[config.mk]
export PLATFORM = asap7
export DESIGN_NAME = ov7670_tx_flat
export DESIGN_NICKNAME = d
export VERILOG_FILES = /design/src/rtl/ov7670_tx_if.sv /design/src/rtl/ov7670_tx.sv /design/src/flat_wrapper.sv
export SDC_FILE = /design/constraint.sdc
export NUM_CORES = 1
export LEC_CHECK = 0
export BUFFER_PORTS_ARGS = -buffer_cell BUFx3_ASAP7_75t_R
export CAP_MARGIN = 10
export CORE_ASPECT_RATIO = 0.8
export CORE_UTILIZATION = 60
export CORNER = TC
export CTS_CLUSTER_SIZE = 8
export DETAILED_ROUTE_END_ITERATION = 10
export HOLD_SLACK_MARGIN = 3.0
export MAX_ROUTING_LAYER = M5
export PLACE_DENSITY = 0.82
export SYNTH_ARGS = -nofsm -noshare
export SYNTH_HDL_FRONTEND = slang
export SYNTH_SLANG_ARGS = --single-unit
[constraint.sdc]
# times in ps, capacitances in fF
create_clock -name pclk -period 505 [get_ports pclk]
set_input_delay 75.75 -clock pclk [delete_from_list [all_inputs] [get_ports pclk]]
set_output_delay 75.75 -clock pclk [all_outputs]
set_load 1 [all_outputs]
[src/rtl/ov7670_tx_if.sv]
// ov7670_tx_if: video bus driven by the OV7670 camera-side source.
//
// Signals:
//   vsync    frame sync, active high
//   href     line valid, active high
//   px_data  pixel byte (high byte of RGB565 first, then low byte)
//
// Modports:
//   master  the sensor side (drives the bus)
//   slave   the capture side (samples the bus)
interface ov7670_tx_if;
    logic       vsync;
    logic       href;
    logic [7:0] px_data;

    modport master (output vsync, output href, output px_data);
    modport slave  (input  vsync, input  href, input  px_data);
endinterface

[src/rtl/ov7670_tx.sv]
// ov7670_tx: synthesizable OV7670 camera-side source (QQVGA RGB565 by default).
// Generates vsync/href/pixel bytes frame after frame while enable is high,
// and pulses frame_done on the last cycle of every frame.
//
// Ports:
//   pclk        pixel clock, rising edge
//   in_reset    asynchronous active-high reset
//   enable      request continuous frame generation (checked in IDLE and at frame end)
//   pattern     0 = solid color, 1 = colour bars (only with OV7670_TX_TESTPAT_EN)
//   color       RGB565 colour for solid mode, sampled once per frame
//   vid         video bus (vsync, href, px_data), master modport
//   frame_done  one-cycle pulse on the last cycle of each frame
//   frame_cnt   completed frame count, wraps at 255
//
// Build option:
//   OV7670_TX_TESTPAT_EN  defined: colour-bar generator built, pattern selects it.
//                         undefined: pattern ignored, every pixel is the sampled color.
//
// state   | meaning
// --------+------------------------------------------------------------
// IDLE    | outputs low, wait for enable
// VSYNC   | vsync high for VSYNC_LINES line periods
// VBACK   | blank for V_BACK line periods
// ACTIVE  | href high, 2*H_PIX bytes of one line
// HBLANK  | href low for H_BLANK cycles between lines
// VFRONT  | blank for V_FRONT line periods, last cycle ends the frame
module ov7670_tx #(
    parameter int H_PIX       = 160,
    parameter int V_LINES     = 120,
    parameter int H_BLANK     = 16,
    parameter int VSYNC_LINES = 3,
    parameter int V_BACK      = 2,
    parameter int V_FRONT     = 2
) (
    input  logic          pclk,
    input  logic          in_reset,
    input  logic          enable,
    input  logic          pattern,
    input  logic [15:0]   color,
    ov7670_tx_if.master   vid,
    output logic          frame_done,
    output logic [7:0]    frame_cnt
);

    localparam int T_LINE   = 2*H_PIX + H_BLANK;
    localparam int CYC_W    = ($clog2(T_LINE) > 9) ? $clog2(T_LINE) : 9;
    localparam int LINE_TOT = V_LINES + VSYNC_LINES + V_BACK + V_FRONT;
    localparam int LINE_W   = ($clog2(LINE_TOT + 1) > 1) ? $clog2(LINE_TOT + 1) : 1;

    localparam logic [CYC_W-1:0]  CYC_LINE  = CYC_W'(T_LINE - 1);
    localparam logic [CYC_W-1:0]  CYC_ACT   = CYC_W'(2*H_PIX - 1);
    localparam logic [CYC_W-1:0]  CYC_HBL   = CYC_W'(H_BLANK - 1);
    localparam logic [CYC_W-1:0]  CYC_ONE   = CYC_W'(1);
    localparam logic [LINE_W-1:0] LN_VSYNC  = LINE_W'(VSYNC_LINES - 1);
    localparam logic [LINE_W-1:0] LN_VBACK  = LINE_W'(V_BACK - 1);
    localparam logic [LINE_W-1:0] LN_ACT    = LINE_W'(V_LINES - 1);
    localparam logic [LINE_W-1:0] LN_VFRONT = LINE_W'(V_FRONT - 1);
    localparam logic [LINE_W-1:0] LN_ONE    = LINE_W'(1);

    typedef enum logic [2:0] {
        ST_IDLE   = 3'd0,
        ST_VSYNC  = 3'd1,
        ST_VBACK  = 3'd2,
        ST_ACTIVE = 3'd3,
        ST_HBLANK = 3'd4,
        ST_VFRONT = 3'd5
    } state_t;

    state_t            state, state_n;
    logic [CYC_W-1:0]  cyc, cyc_n;        // cycles left in the current line/segment
    logic [LINE_W-1:0] lines, lines_n;    // line periods left in the current state
    logic              phase, phase_n;    // byte phase of the current ACTIVE cycle
    logic              sample;            // capture color/pattern for this frame
    logic              line_start;        // next cycle is byte 0 of a line
    logic              byte_step;         // next cycle is the following byte of the line
    logic              done_n;            // next cycle is the last cycle of the frame
    logic [15:0]       col_q;
    logic [15:0]       pix_n;             // pixel shown in the next cycle

    logic              vsync_q, href_q, frame_done_q;
    logic [7:0]        px_q;
    logic [7:0]        frame_cnt_q;

    // Next-state logic: all timers are down-counters, exit on terminal count.
    always_comb begin
        state_n    = state;
        cyc_n      = cyc;
        lines_n    = lines;
        sample     = 1'b0;
        line_start = 1'b0;
        byte_step  = 1'b0;
        case (state)
            ST_IDLE: begin
                if (enable) begin
                    state_n = ST_VSYNC;
                    cyc_n   = CYC_LINE;
                    lines_n = LN_VSYNC;
                end
            end
            ST_VSYNC: begin
                if (cyc != '0) begin
                    cyc_n = cyc - CYC_ONE;
                end else if (lines != '0) begin
                    cyc_n   = CYC_LINE;
                    lines_n = lines - LN_ONE;
                end else begin
                    state_n = ST_VBACK;
                    cyc_n   = CYC_LINE;
                    lines_n = LN_VBACK;
                    sample  = 1'b1;
                end
            end
            ST_VBACK: begin
                if (cyc != '0) begin
                    cyc_n = cyc - CYC_ONE;
                end else if (lines != '0) begin
                    cyc_n   = CYC_LINE;
                    lines_n = lines - LN_ONE;
                end else begin
                    state_n    = ST_ACTIVE;
                    cyc_n      = CYC_ACT;
                    lines_n    = LN_ACT;
                    line_start = 1'b1;
                end
            end
            ST_ACTIVE: begin
                if (cyc != '0) begin
                    cyc_n     = cyc - CYC_ONE;
                    byte_step = 1'b1;
                end else begin
                    state_n = ST_HBLANK;
                    cyc_n   = CYC_HBL;
                end
            end
            ST_HBLANK: begin
                if (cyc != '0) begin
                    cyc_n = cyc - CYC_ONE;
                end else if (lines != '0) begin
                    state_n    = ST_ACTIVE;
                    cyc_n      = CYC_ACT;
                    lines_n    = lines - LN_ONE;
                    line_start = 1'b1;
                end else begin
                    state_n = ST_VFRONT;
                    cyc_n   = CYC_LINE;
                    lines_n = LN_VFRONT;
                end
            end
            ST_VFRONT: begin
                if (cyc != '0) begin
                    cyc_n = cyc - CYC_ONE;
                end else if (lines != '0) begin
                    cyc_n   = CYC_LINE;
                    lines_n = lines - LN_ONE;
                end else if (enable) begin
                    state_n = ST_VSYNC;
                    cyc_n   = CYC_LINE;
                    lines_n = LN_VSYNC;
                end else begin
                    state_n = ST_IDLE;
                end
            end
            default: begin
                state_n = ST_IDLE;
            end
        endcase
    end

    always_comb begin
        phase_n = phase;
        if (line_start) begin
            phase_n = 1'b0;
        end else if (byte_step) begin
            phase_n = ~phase;
        end
    end

    // Outputs are registered from the next-cycle view so they line up with the state.
    assign done_n = (state_n == ST_VFRONT) && (cyc_n == '0) && (lines_n == '0);

`ifdef OV7670_TX_TESTPAT_EN
    localparam int BAR_W  = H_PIX / 8;
    localparam int BAR_CW = ($clog2(BAR_W) > 1) ? $clog2(BAR_W) : 1;
    localparam logic [BAR_CW-1:0] BAR_LAST = BAR_CW'(BAR_W - 1);
    localparam logic [BAR_CW-1:0] BAR_ONE  = BAR_CW'(1);

    logic              pat_q;
    logic [BAR_CW-1:0] bar_left, bar_left_n;   // pixels left in the current bar
    logic [2:0]        bar_idx, bar_idx_n;

    // A bar advances after the low byte of its last pixel; no x/BAR_W divide.
    always_comb begin
        bar_left_n = bar_left;
        bar_idx_n  = bar_idx;
        if (line_start) begin
            bar_left_n = BAR_LAST;
            bar_idx_n  = 3'd0;
        end else if (byte_step && phase) begin
            if (bar_left == '0) begin
                bar_left_n = BAR_LAST;
                bar_idx_n  = bar_idx + 3'd1;
            end else begin
                bar_left_n = bar_left - BAR_ONE;
            end
        end
    end

    always_comb begin
        pix_n = col_q;
        if (pat_q) begin
            case (bar_idx_n)
                3'd0:    pix_n = 16'hFFFF;
                3'd1:    pix_n = 16'hFFE0;
                3'd2:    pix_n = 16'h07FF;
                3'd3:    pix_n = 16'h07E0;
                3'd4:    pix_n = 16'hF81F;
                3'd5:    pix_n = 16'hF800;
                3'd6:    pix_n = 16'h001F;
                default: pix_n = 16'h0000;
            endcase
        end
    end

    always_ff @(posedge pclk or posedge in_reset) begin
        if (in_reset) begin
            pat_q    <= 1'b0;
            bar_left <= '0;
            bar_idx  <= 3'd0;
        end else begin
            if (sample) begin
                pat_q <= pattern;
            end
            bar_left <= bar_left_n;
            bar_idx  <= bar_idx_n;
        end
    end
`else
    logic unused_pattern;
    assign unused_pattern = pattern;
    assign pix_n          = col_q;
`endif

    always_ff @(posedge pclk or posedge in_reset) begin
        if (in_reset) begin
            state        <= ST_IDLE;
            cyc          <= '0;
            lines        <= '0;
            phase        <= 1'b0;
            col_q        <= 16'h0000;
            vsync_q      <= 1'b0;
            href_q       <= 1'b0;
            px_q         <= 8'h00;
            frame_done_q <= 1'b0;
            frame_cnt_q  <= 8'h00;
        end else begin
            state        <= state_n;
            cyc          <= cyc_n;
            lines        <= lines_n;
            phase        <= phase_n;
            if (sample) begin
                col_q <= color;
            end
            vsync_q      <= (state_n == ST_VSYNC);
            href_q       <= (state_n == ST_ACTIVE);
            if (state_n == ST_ACTIVE) begin
                px_q <= phase_n ? pix_n[7:0] : pix_n[15:8];
            end else begin
                px_q <= 8'h00;
            end
            frame_done_q <= done_n;
            if (done_n) begin
                frame_cnt_q <= frame_cnt_q + 8'd1;
            end
        end
    end

    assign vid.vsync   = vsync_q;
    assign vid.href    = href_q;
    assign vid.px_data = px_q;
    assign frame_done  = frame_done_q;
    assign frame_cnt   = frame_cnt_q;

endmodule

[src/flat_wrapper.sv]
// flat-port wrapper written by rule: the top's interface ports become plain ports
module ov7670_tx_flat 
#(
    parameter int H_PIX       = 160,
    parameter int V_LINES     = 120,
    parameter int H_BLANK     = 16,
    parameter int VSYNC_LINES = 3,
    parameter int V_BACK      = 2,
    parameter int V_FRONT     = 2
)
  (pclk, in_reset, enable, pattern, color, frame_done, frame_cnt, vid_vsync, vid_href, vid_px_data);
  ov7670_tx_if vid_i ();
  input  logic pclk;
  input  logic in_reset;
  input  logic enable;
  input  logic pattern;
  input  logic [15:0] color;
  output logic frame_done;
  output logic [7:0] frame_cnt;
  output wire logic [$bits(vid_i.vsync)-1:0] vid_vsync;
  output wire logic [$bits(vid_i.href)-1:0] vid_href;
  output wire logic [$bits(vid_i.px_data)-1:0] vid_px_data;
  assign vid_vsync = vid_i.vsync;
  assign vid_href = vid_i.href;
  assign vid_px_data = vid_i.px_data;
  ov7670_tx #(.H_PIX(H_PIX), .V_LINES(V_LINES), .H_BLANK(H_BLANK), .VSYNC_LINES(VSYNC_LINES), .V_BACK(V_BACK), .V_FRONT(V_FRONT)) u_core (.pclk(pclk), .in_reset(in_reset), .enable(enable), .pattern(pattern), .color(color), .vid(vid_i), .frame_done(frame_done), .frame_cnt(frame_cnt));
endmodule
=== Word-level counts from Yosys, hierarchy flattened ===
Cells that the tools add are included.

* Muxes and demuxes: 42
* Bitwise operators: 1
* Reductions and logical operators: 8
* Add/subtract/negate cells: 3
* Eq/ne operators: 8

{| class="wikitable"
|+ Operators by type and width
! kind !! count
|-
| $mux W7 || 9
|-
| $mux W9 || 7
|-
| $pmux W9 S6 || 1
|-
| $mux W3 || 10
|-
| $pmux W7 S4 || 1
|-
| $pmux W3 S6 || 1
|-
| $mux W8 || 2
|-
| $mux W1 || 10
|-
| $eq A3 B2 Y1 const B || 3
|-
| $eq A3 B3 Y1 const B || 3
|-
| $logic_not A9 Y1 || 1
|-
| $reduce_bool A9 Y1 || 1
|-
| $sub A9 B1 Y9 const B || 1
|-
| $add A8 B1 Y8 const B || 1
|-
| $logic_not A7 Y1 || 1
|-
| $reduce_bool A7 Y1 || 1
|-
| $sub A7 B1 Y7 const B || 1
|-
| $eq A3 B1 Y1 const B || 2
|-
| $logic_not A3 Y1 || 1
|-
| $logic_and A1 B1 Y1 || 2
|-
| $pmux W1 S2 || 1
|-
| $reduce_or A2 Y1 || 1
|-
| $not A1 Y1 || 1
|}

* Logic and storage cells: 72
* Output and inout port bits: 19
* Flip-flop bits (word level): 55
* Input port bits: 20

=== Logic depth before layout (Yosys ltp) ===
Gate-level depths: netlist of the first run.

* Depth after elaboration: 7
* Gate-level depth with buffers: 12
* Gate-level depth less buffers: 8

=== Worst setup path after synthesis of the first run ===
Ideal clock, no wire load.

* Kind: register to register
* Start: register u_core.cyc[5]
* End: register u_core.frame_cnt_q[3], in the netlist u_core.frame_cnt[3]
* Path buffers: 2
* Arrival: 393.1 ps
* Path slack: 84.2 ps
* Library setup time: 27.7 ps
* Required time: 477.3 ps
* Stages on the path, launching flop included: 11
* Clock period less this slack: 420.8 ps
* Cells stage by stage: DFFASRHQNx1 -> AND4x1 -> BUFx2 -> AND3x1 -> BUFx3 -> OA21x2 -> OR5x1 -> AND3x1 -> AND5x2 -> AND5x2 -> XNOR2x1

* Longest elaborated chain between the ends: 7
* Elaborated cells on any way between the ends: 25
* Those cells by class: 1 x add/sub; 1 x eq/ne; 18 x mux; 5 x reduce/logical

{| class="wikitable"
|+ Ends and longest elaborated chain
! what !! RTL line !! text
|-
| from (decl) || ov7670_tx.sv:70 || <nowiki>logic [CYC_W-1:0] cyc, cyc_n;</nowiki>
|-
| from (signal assigned) || ov7670_tx.sv:257 || <nowiki>cyc <= cyc_n;</nowiki>
|-
| parallel branches: the longest is 6 deep, another holds $sub A9 B1 Y9 || n/a ||
|-
| $logic_and A1 B1 Y1 * || ov7670_tx.sv:179 || <nowiki>assign done_n = (state_n == ST_VFRONT) && (cyc_n == '0) && (lines_n == '0);</nowiki>
|-
| to (signal assigned) || ov7670_tx.sv:272 || <nowiki>frame_cnt_q <= frame_cnt_q + 8'd1;</nowiki>
|-
| to (decl) || ov7670_tx.sv:82 || <nowiki>logic [7:0] frame_cnt_q;</nowiki>
|}

Mark *: on every way between the ends.
A chain may end at the register's enable or synchronous reset.

=== Worst setup path in the final report of the first run ===
* Start: register u_core.cyc[6]
* End: register u_core.frame_cnt_q[3], in the netlist u_core.frame_cnt[3]

The elaborated chain is that of the path after synthesis.

==> metrics.md, run 1 <==
| Metric | Value |
|---|---|
| Status | complete, no violations |
| Grt ovf | 0 |
| CP arrival | 503 ps |
| Post-CTS Resized | 0 |
| Clock tree sinks | 55 |
| Unique masters post-synth | 38 |
| Clk_skew | between 6 and 7 ps |
| Antenna cells | 0 |
| Post-Syn Instances | 379 |
| Worst path slowest cell | DFFASRHQNx1 |
| Pin count of the biggest net entering global routing | 56 |
| Die area | 129 um^2 |
| Commonest non-fill, non-tap cell in the layout | INVx1 |
| Die Span Y | 10.4 um |
| Hold_buf cts | 0 |
| CP Capture Type | flop |
| Area grow syn2layout | 13.1% |
| CTS tree | done |
| Cells after DPL | between 500 and 600 |
| Post-route setup TNS | 0 ps |
| Worst path required time | between 500 and 600 ps |
| Die W | 12.4 um |
| Power per cell area | ~9300 nW/um^2 |
| Async S/R FF share, synth | 1.00 |
| Post-synthesis sequential area ratio | 0.398 |
| Post-synth top flop | DFFASRHQNx1 |
| Hold Crit Class | in -> reg |
| Antenna Nets Post-Route | 0 |
| WL/cell | 1.84 um |
| Register area | 20.8 um^2 |
| Final Critical Period | 460 ps |
| # H-tree levels | 2 |
| Ports | 39 |
| DRC viols | 0 |
| Vias in the first global route | 3385 |
| Final setup fails | 0 |
| Cell taking the most area after synthesis | DFFASRHQNx1 |
| Initial Utilization | 0.621 |
| TritonCTS Buffers | 5 |
| GRT Overall Usage | 0.122 |
| Slew headroom | 0.263 |
| Multi-input gate area | 26.8 um^2 |
| Filler cell count | roughly 450 |
| Clock-pin transition on the worst setup and hold timing paths | between 50 and 60 ps |
| Top-area cell type share of the netlist area | 0.398 |
| Final Wtd Congestion | 0.661 |
| FF+latch count, synth | 55 |
| MaxCap Viol Count | 0 |
| Vias/cell | 7.13 |
| Slowest cell delay on critical path | slightly above 80 ps |
| Crit start category | flop |
| Syn avg cell area | between 0.1 and 0.15 um^2 |
| Core area | around 84 um^2 |
| Final nets | about 480 |
| Final period util | 0.911 |
| Peak supply drop | 3.25 mV |
| Worst-skew pair later-pin latency | 61 ps |
| Detail Placement HPWL | 737 um |
| Most frequent cells in the layout | 57 x INVx1, 55 x DFFASRHQNx1, 55 x TIEHIx1 |
| Ys Warns | 1 |
| Deepest clock path buffer count | 2 |
| Share of layout cells above drive strength 1 | 0.314 |
| Setup bufs post-CTS | 0 |
| Crit-path max FO | 11 |
| Final Non-Filler Cells | 525 |
| Top Family by Delay on Critical Path | simple AND/OR/NAND/NOR gates |
| Static leakage | 0.0459 uW |
| RSZ-0062 raised after global routing | false |
| Worst-Margin Slew | 236 ps |
| Pre-Repair DR Iteration Count | 4 |
| Via count | 3744 |
| Row count | 30 |
| Fin. max-slew vios | 0 |
| Crit path kind | reg -> reg |
| CTS root buffer | BUFx2 |
| CP cell instances | AND4x1, AND3x1, OA21x2, OR5x1, AND3x1, AND5x2, AND5x2, XNOR2x1 |
| Max Freq | 2170 MHz |
| Final hold vios | 0 |
| Top cells by area, synth | DFFASRHQNx1 40%, NAND2x1 7.2%, OA21x2 5.8% |
| Worst path buffer plus inverter count | 0 |
| Post-Synthesis Cell Area | 52.4 um^2 |
| First-pass GRT wire length | around 1.6 mm |
| Post-Route WL | 967 um |
| Starting DRT DRC Count | 119 |
| IO Port Bufs | 37 |
-- registers in the layout, summed over array words and instances, names as in the netlist --
name / cells
u_core.col_q: 16
u_core.cyc: 9
u_core.frame_cnt: 8
u_core.vid.px_data: 8
u_core.lines: 7
u_core.state: 3
u_core.frame_done: 1
u_core.phase: 1
u_core.vid.href: 1
u_core.vid.vsync: 1
-- synth_stat cells (6+ instances only) --
cell,n
BUFx2,17
OA21x2,30
OA211x2,20
OR4x1,8
AND4x1,15
XNOR2x2,7
NAND2x1,43
NOR2x1,13
INVx1,58
OAI21x1,7
AND5x1,6
AO21x1,10
DFFASRHQNx1,55
AND3x1,12
AND2x2,10
OR3x1,9
-- stage by stage --
stage	setup WS, ps	power (uW)	hold WS [ps]	area [um^2]	utilization
floorplan	84.2	459	57.1	54.8	-
global placement	62.3	491	58.8	58.6	0.695
detailed placement	58.9	496	59.1	58.6	0.695
CTS	52.4	551	23.1	59.3	0.702
global route	40.0	573	18.7	59.3	0.702
finish	44.9	554	23.8	59.3	0.702
-- cells by family (layout without fill, tap and decap cells) --
group / after synthesis / in the layout / synth area share
AOI/OAI and AO/OA: 90 / 90 / 0.203
xor gates and xnor gates: 13 / 13 / 0.0409
adders and majority gates: 1 / 1 / 0.00250
buffers and inverters: 83 / 115 / 0.0896
DFF: 55 / 55 / 0.398
other: 1 / 55 / 0.000835
and+or+nand+nor: 136 / 136 / 0.265
-- metal layers --
metal	global-route usage	wire, um	share of wire
M2	0.234	356	0.37
M3	0.167	454	0.47
M4	0.0397	127	0.13
M5	0.0233	28	0.029
M6	-	0	0
M7	-	0	0
-- final timing paths --
check | startpoint | to | slack [ps] | cells after the start
worst max-delay path | u_core.cyc[6] | u_core.frame_cnt[3] | 45 | 8
worst min-delay path | color[8] | u_core.col_q[8] | 24 | 2
worst max register to register | u_core.cyc[6] | u_core.frame_cnt[3] | 45 | 8
worst min register to register | u_core.frame_cnt[7] | u_core.frame_cnt[7] | 58 | 1
max in group asynchronous | in_reset | u_core.state[2] | 394 | 2
min in group asynchronous | in_reset | u_core.frame_cnt[6] | 56 | 2
-- where the power goes --
group,switching [uW],total (uW),internal (uW)
Combinational,178,322,144
Sequential,31.8,174,143
Clock,42.7,57.3,14.6
Total,252,554,301
-- final cells by class --
cell class,count,area share
flip-flops and latches,55,0.352
clock buffers,6,0.00738
inverters,59,0.0443
tie cells,55,0.0406
multi-input cells,240,0.452
repair buffers,48,0.0708
well taps,60,0.0295
clock inverters,2,0.00344
Note: power is estimated with default switching activity, not from simulation.
==> run 2, diff against run 1 <==
--- a/config.mk
+++ b/config.mk
@@ -5,6 +5,7 @@
 export SDC_FILE = /design/constraint.sdc
 export NUM_CORES = 1
 export LEC_CHECK = 0
+export ABC_CLOCK_PERIOD_IN_PS = 505
 export BUFFER_PORTS_ARGS = -buffer_cell BUFx3_ASAP7_75t_R
 export CAP_MARGIN = 10
 export CORE_ASPECT_RATIO = 0.8
@@ -15,6 +16,7 @@
 export HOLD_SLACK_MARGIN = 3.0
 export MAX_ROUTING_LAYER = M5
 export PLACE_DENSITY = 0.82
+export RECOVER_POWER = 25
 export SYNTH_ARGS = -nofsm -noshare
 export SYNTH_HDL_FRONTEND = slang
 export SYNTH_SLANG_ARGS = --single-unit
==> run 2 against run 1 <==
Compared with the run above:
- the run now ends with max-capacitance violations, max-slew violations unresolved
- count of clock-buffer cells in the layout unchanged
- worst setup slack unchanged
- design area about the same
- flip-flop and latch count unchanged
- die area unchanged
- global-route usage unchanged
- power about the same
- sequential share of layout area about the same
- register-to-register slack about the same
==> metrics.md, run 2 (same netlist as run 1, synthesis figures left out) <==
| Metric | Value |
|---|---|
| Detail Placement HPWL | 737 um (unchanged) |
| Final Wtd Congestion | 0.661 (unchanged) |
| Max reg flops | 16 (unchanged) |
| IO Port Bufs | 37 (unchanged) |
| Status | finished with violations |
| Post-CTS Resized | 0 (unchanged) |
| Peak supply drop | 3.25 mV (about the same) |
| # H-tree levels | 2 (unchanged) |
| Starting DRT DRC Count | 119 (unchanged) |
| Final period util | 0.911 (unchanged) |
| TritonCTS Buffers | 5 (unchanged) |
| CP cell instances | AND4x1, AND3x1, OA21x2, OR5x1, AND3x1, AND5x2, AND5x2, XNOR2x1 |
| Pre-Repair DR Iteration Count | 4 (unchanged) |
| Power per cell area | 9340 nW/um^2 (about the same) |
| CTS root buffer | BUFx2 |
| M3 routed WL | 454 um (unchanged) |
| WL M2 | 356 um (unchanged) |
| Top Registers | u_core.col_q (16), u_core.cyc (9) |
| Slew headroom | -0.408 (-0.671) |
| Die area | 129 um^2 (unchanged) |
| Pin count of the biggest net entering global routing | 56 (unchanged) |
| Failing checks | max-capacitance violations, max-slew violations |
| Instance area after placement | 58.6 um^2 (unchanged) |
| Share of layout cells above drive strength 1 | 0.312 (-0.00215) |
| Area grow syn2layout | 13.1% (about the same) |
| Row count | 30 (unchanged) |
| Cells after DPL | 517 (unchanged) |
| Largest reg by FF count | u_core.col_q |
| CTS tree | done |
| Final hold vios | 0 (unchanged) |
| Ports | 39 (unchanged) |
| Worst path buffer plus inverter count | 0 (unchanged) |
| Top Family by Delay on Critical Path | simple AND/OR/NAND/NOR gates |
| GRT Overall Usage | 0.122 (unchanged) |
| WL/cell | 1.84 um (unchanged) |
| Worst-skew pair later-pin latency | 61 ps (about the same) |
| Die Span Y | 10.4 um (unchanged) |
| Worst path required time | 548 ps (about the same) |
| MaxCap Viol Count | 1 (+1) |
| Clock tree sinks | 55 (unchanged) |
| Routed M4 length | 127 um (unchanged) |
| WHS | 23.8 ps (unchanged) |
| Post-route setup TNS | 0 ps (unchanged) |
| Core area | 84.4 um^2 (unchanged) |
| CP Capture Type | flop |
| Antenna cells | 0 (unchanged) |
| Setup bufs post-CTS | 0 (unchanged) |
| Final Critical Period | 460 ps (unchanged) |
| DRC viols | 0 (unchanged) |
| Vias/cell | 7.13 (unchanged) |
| Crit path kind | reg -> reg |
| Max Freq | 2170 MHz (unchanged) |
| Via count | 3744 (unchanged) |
| Most frequent cells in the layout | 58 x INVx1, 55 x DFFASRHQNx1, 55 x TIEHIx1 |
| Worst-Margin Slew | 451 ps (+215 ps) |
| RSZ-0062 raised after global routing | false |
| Crit start category | flop |
| Final Cell Area | 59.3 um^2 (about the same) |
| Crit-path max FO | 11 (unchanged) |
| Initial Utilization | 0.621 (unchanged) |
| Final nets | 484 (unchanged) |
| Fin. max-slew vios | 56 (+56) |
| Final setup fails | 0 (unchanged) |
| Post-Route WL | 967 um (unchanged) |
| Grt ovf | 0 (unchanged) |
| Commonest non-fill, non-tap cell in the layout | INVx1 |
| Vias in the first global route | 3385 (unchanged) |
| CP arrival | 503 ps (about the same) |
| Static leakage | 0.0459 uW (-0.13%) |
| Deepest clock path buffer count | 2 (unchanged) |
| Slowest cell delay on critical path | 83 ps (about the same) |
| Clk_skew | 6.69 ps (unchanged) |
| Hold_buf cts | 0 (unchanged) |
| Final Non-Filler Cells | 525 (unchanged) |
| Clock-pin transition on the worst setup and hold timing paths | 51 ps (about the same) |
| Antenna Nets Post-Route | 0 (unchanged) |
| Die W | 12.4 um (unchanged) |
| Worst path slowest cell | DFFASRHQNx1 |
| First-pass GRT wire length | 1.58 mm (unchanged) |
| Hold Crit Class | in -> reg |
[run 2: cell count changes in the layout (fill, tap and decap cells not counted)]
cell | previous run | this run
BUFx3 | 48 | 47
INVx1 | 57 | 58
BUFx2 | 6 | 7
INVx2 | 1 | 0
[run 2: worst reg2reg max path: cells and delay by family, from the launching register on]
kind	cells	stage delay (ps)
DFF	1	83
xor gates and xnor gates	1	22
and+or+nand+nor	6	301
AOI/OAI and AO/OA	1	37
[run 2: layout make-up]
| type | count | area [um^2] |
|---|---|---|
| Timing Repair Buffer | 48 | 4.18 |
| Tie cell | 55 | 2.41 |
| Tap cell | 60 | 1.75 |
| Sequential cell | 55 | 20.8 |
| Clock buffer | 6 | 0.437 |
| Multi-Input combinational cell | 240 | 26.8 |
| Clock inverter | 2 | 0.204 |
| Inverter | 59 | 2.61 |
| Fill cell | 447 | 25.2 |
[run 2: worst paths after layout]
check / slack [ps] / depth (start not counted) / start / to
min in group asynchronous: 121 / 2 / in_reset / u_core.frame_cnt[6]
hold reg to reg: 58 / 1 / u_core.frame_cnt[7] / u_core.frame_cnt[7]
setup reg to reg: 45 / 8 / u_core.cyc[6] / u_core.frame_cnt[3]
hold / removal: 24 / 2 / color[8] / u_core.col_q[8]
max in group asynchronous: 306 / 2 / in_reset / u_core.state[2]
setup / recovery: 45 / 8 / u_core.cyc[6] / u_core.frame_cnt[3]
[run 2: power by group]
group	switching (uW)	leakage (uW)	internal, uW
clock	42.7	0.000665	14.6
combinational	178	0.0365	144
sequential	31.8	0.00870	143
[run 2: layer usage]
metal	share of wire	vias up	global-route usage
M1	-	1422	-
M2	0.37	2024	0.234
M3	0.47	268	0.167
M4	0.13	30	0.0397
M5	0.029	0	0.0233
M6	0	0	-
M7	0	-	-
[run 2: through the flow]
step / power (uW) / setup slack (ps) / utilization
after floorplan: 459 / 84.2 / -
after global placement: 491 / 62.3 / 0.695
after detailed placement: 496 / 58.9 / 0.695
after CTS: 551 / 52.4 / 0.702
after global routing: 573 / 40.0 / 0.702
final: 554 / 44.9 / 0.702
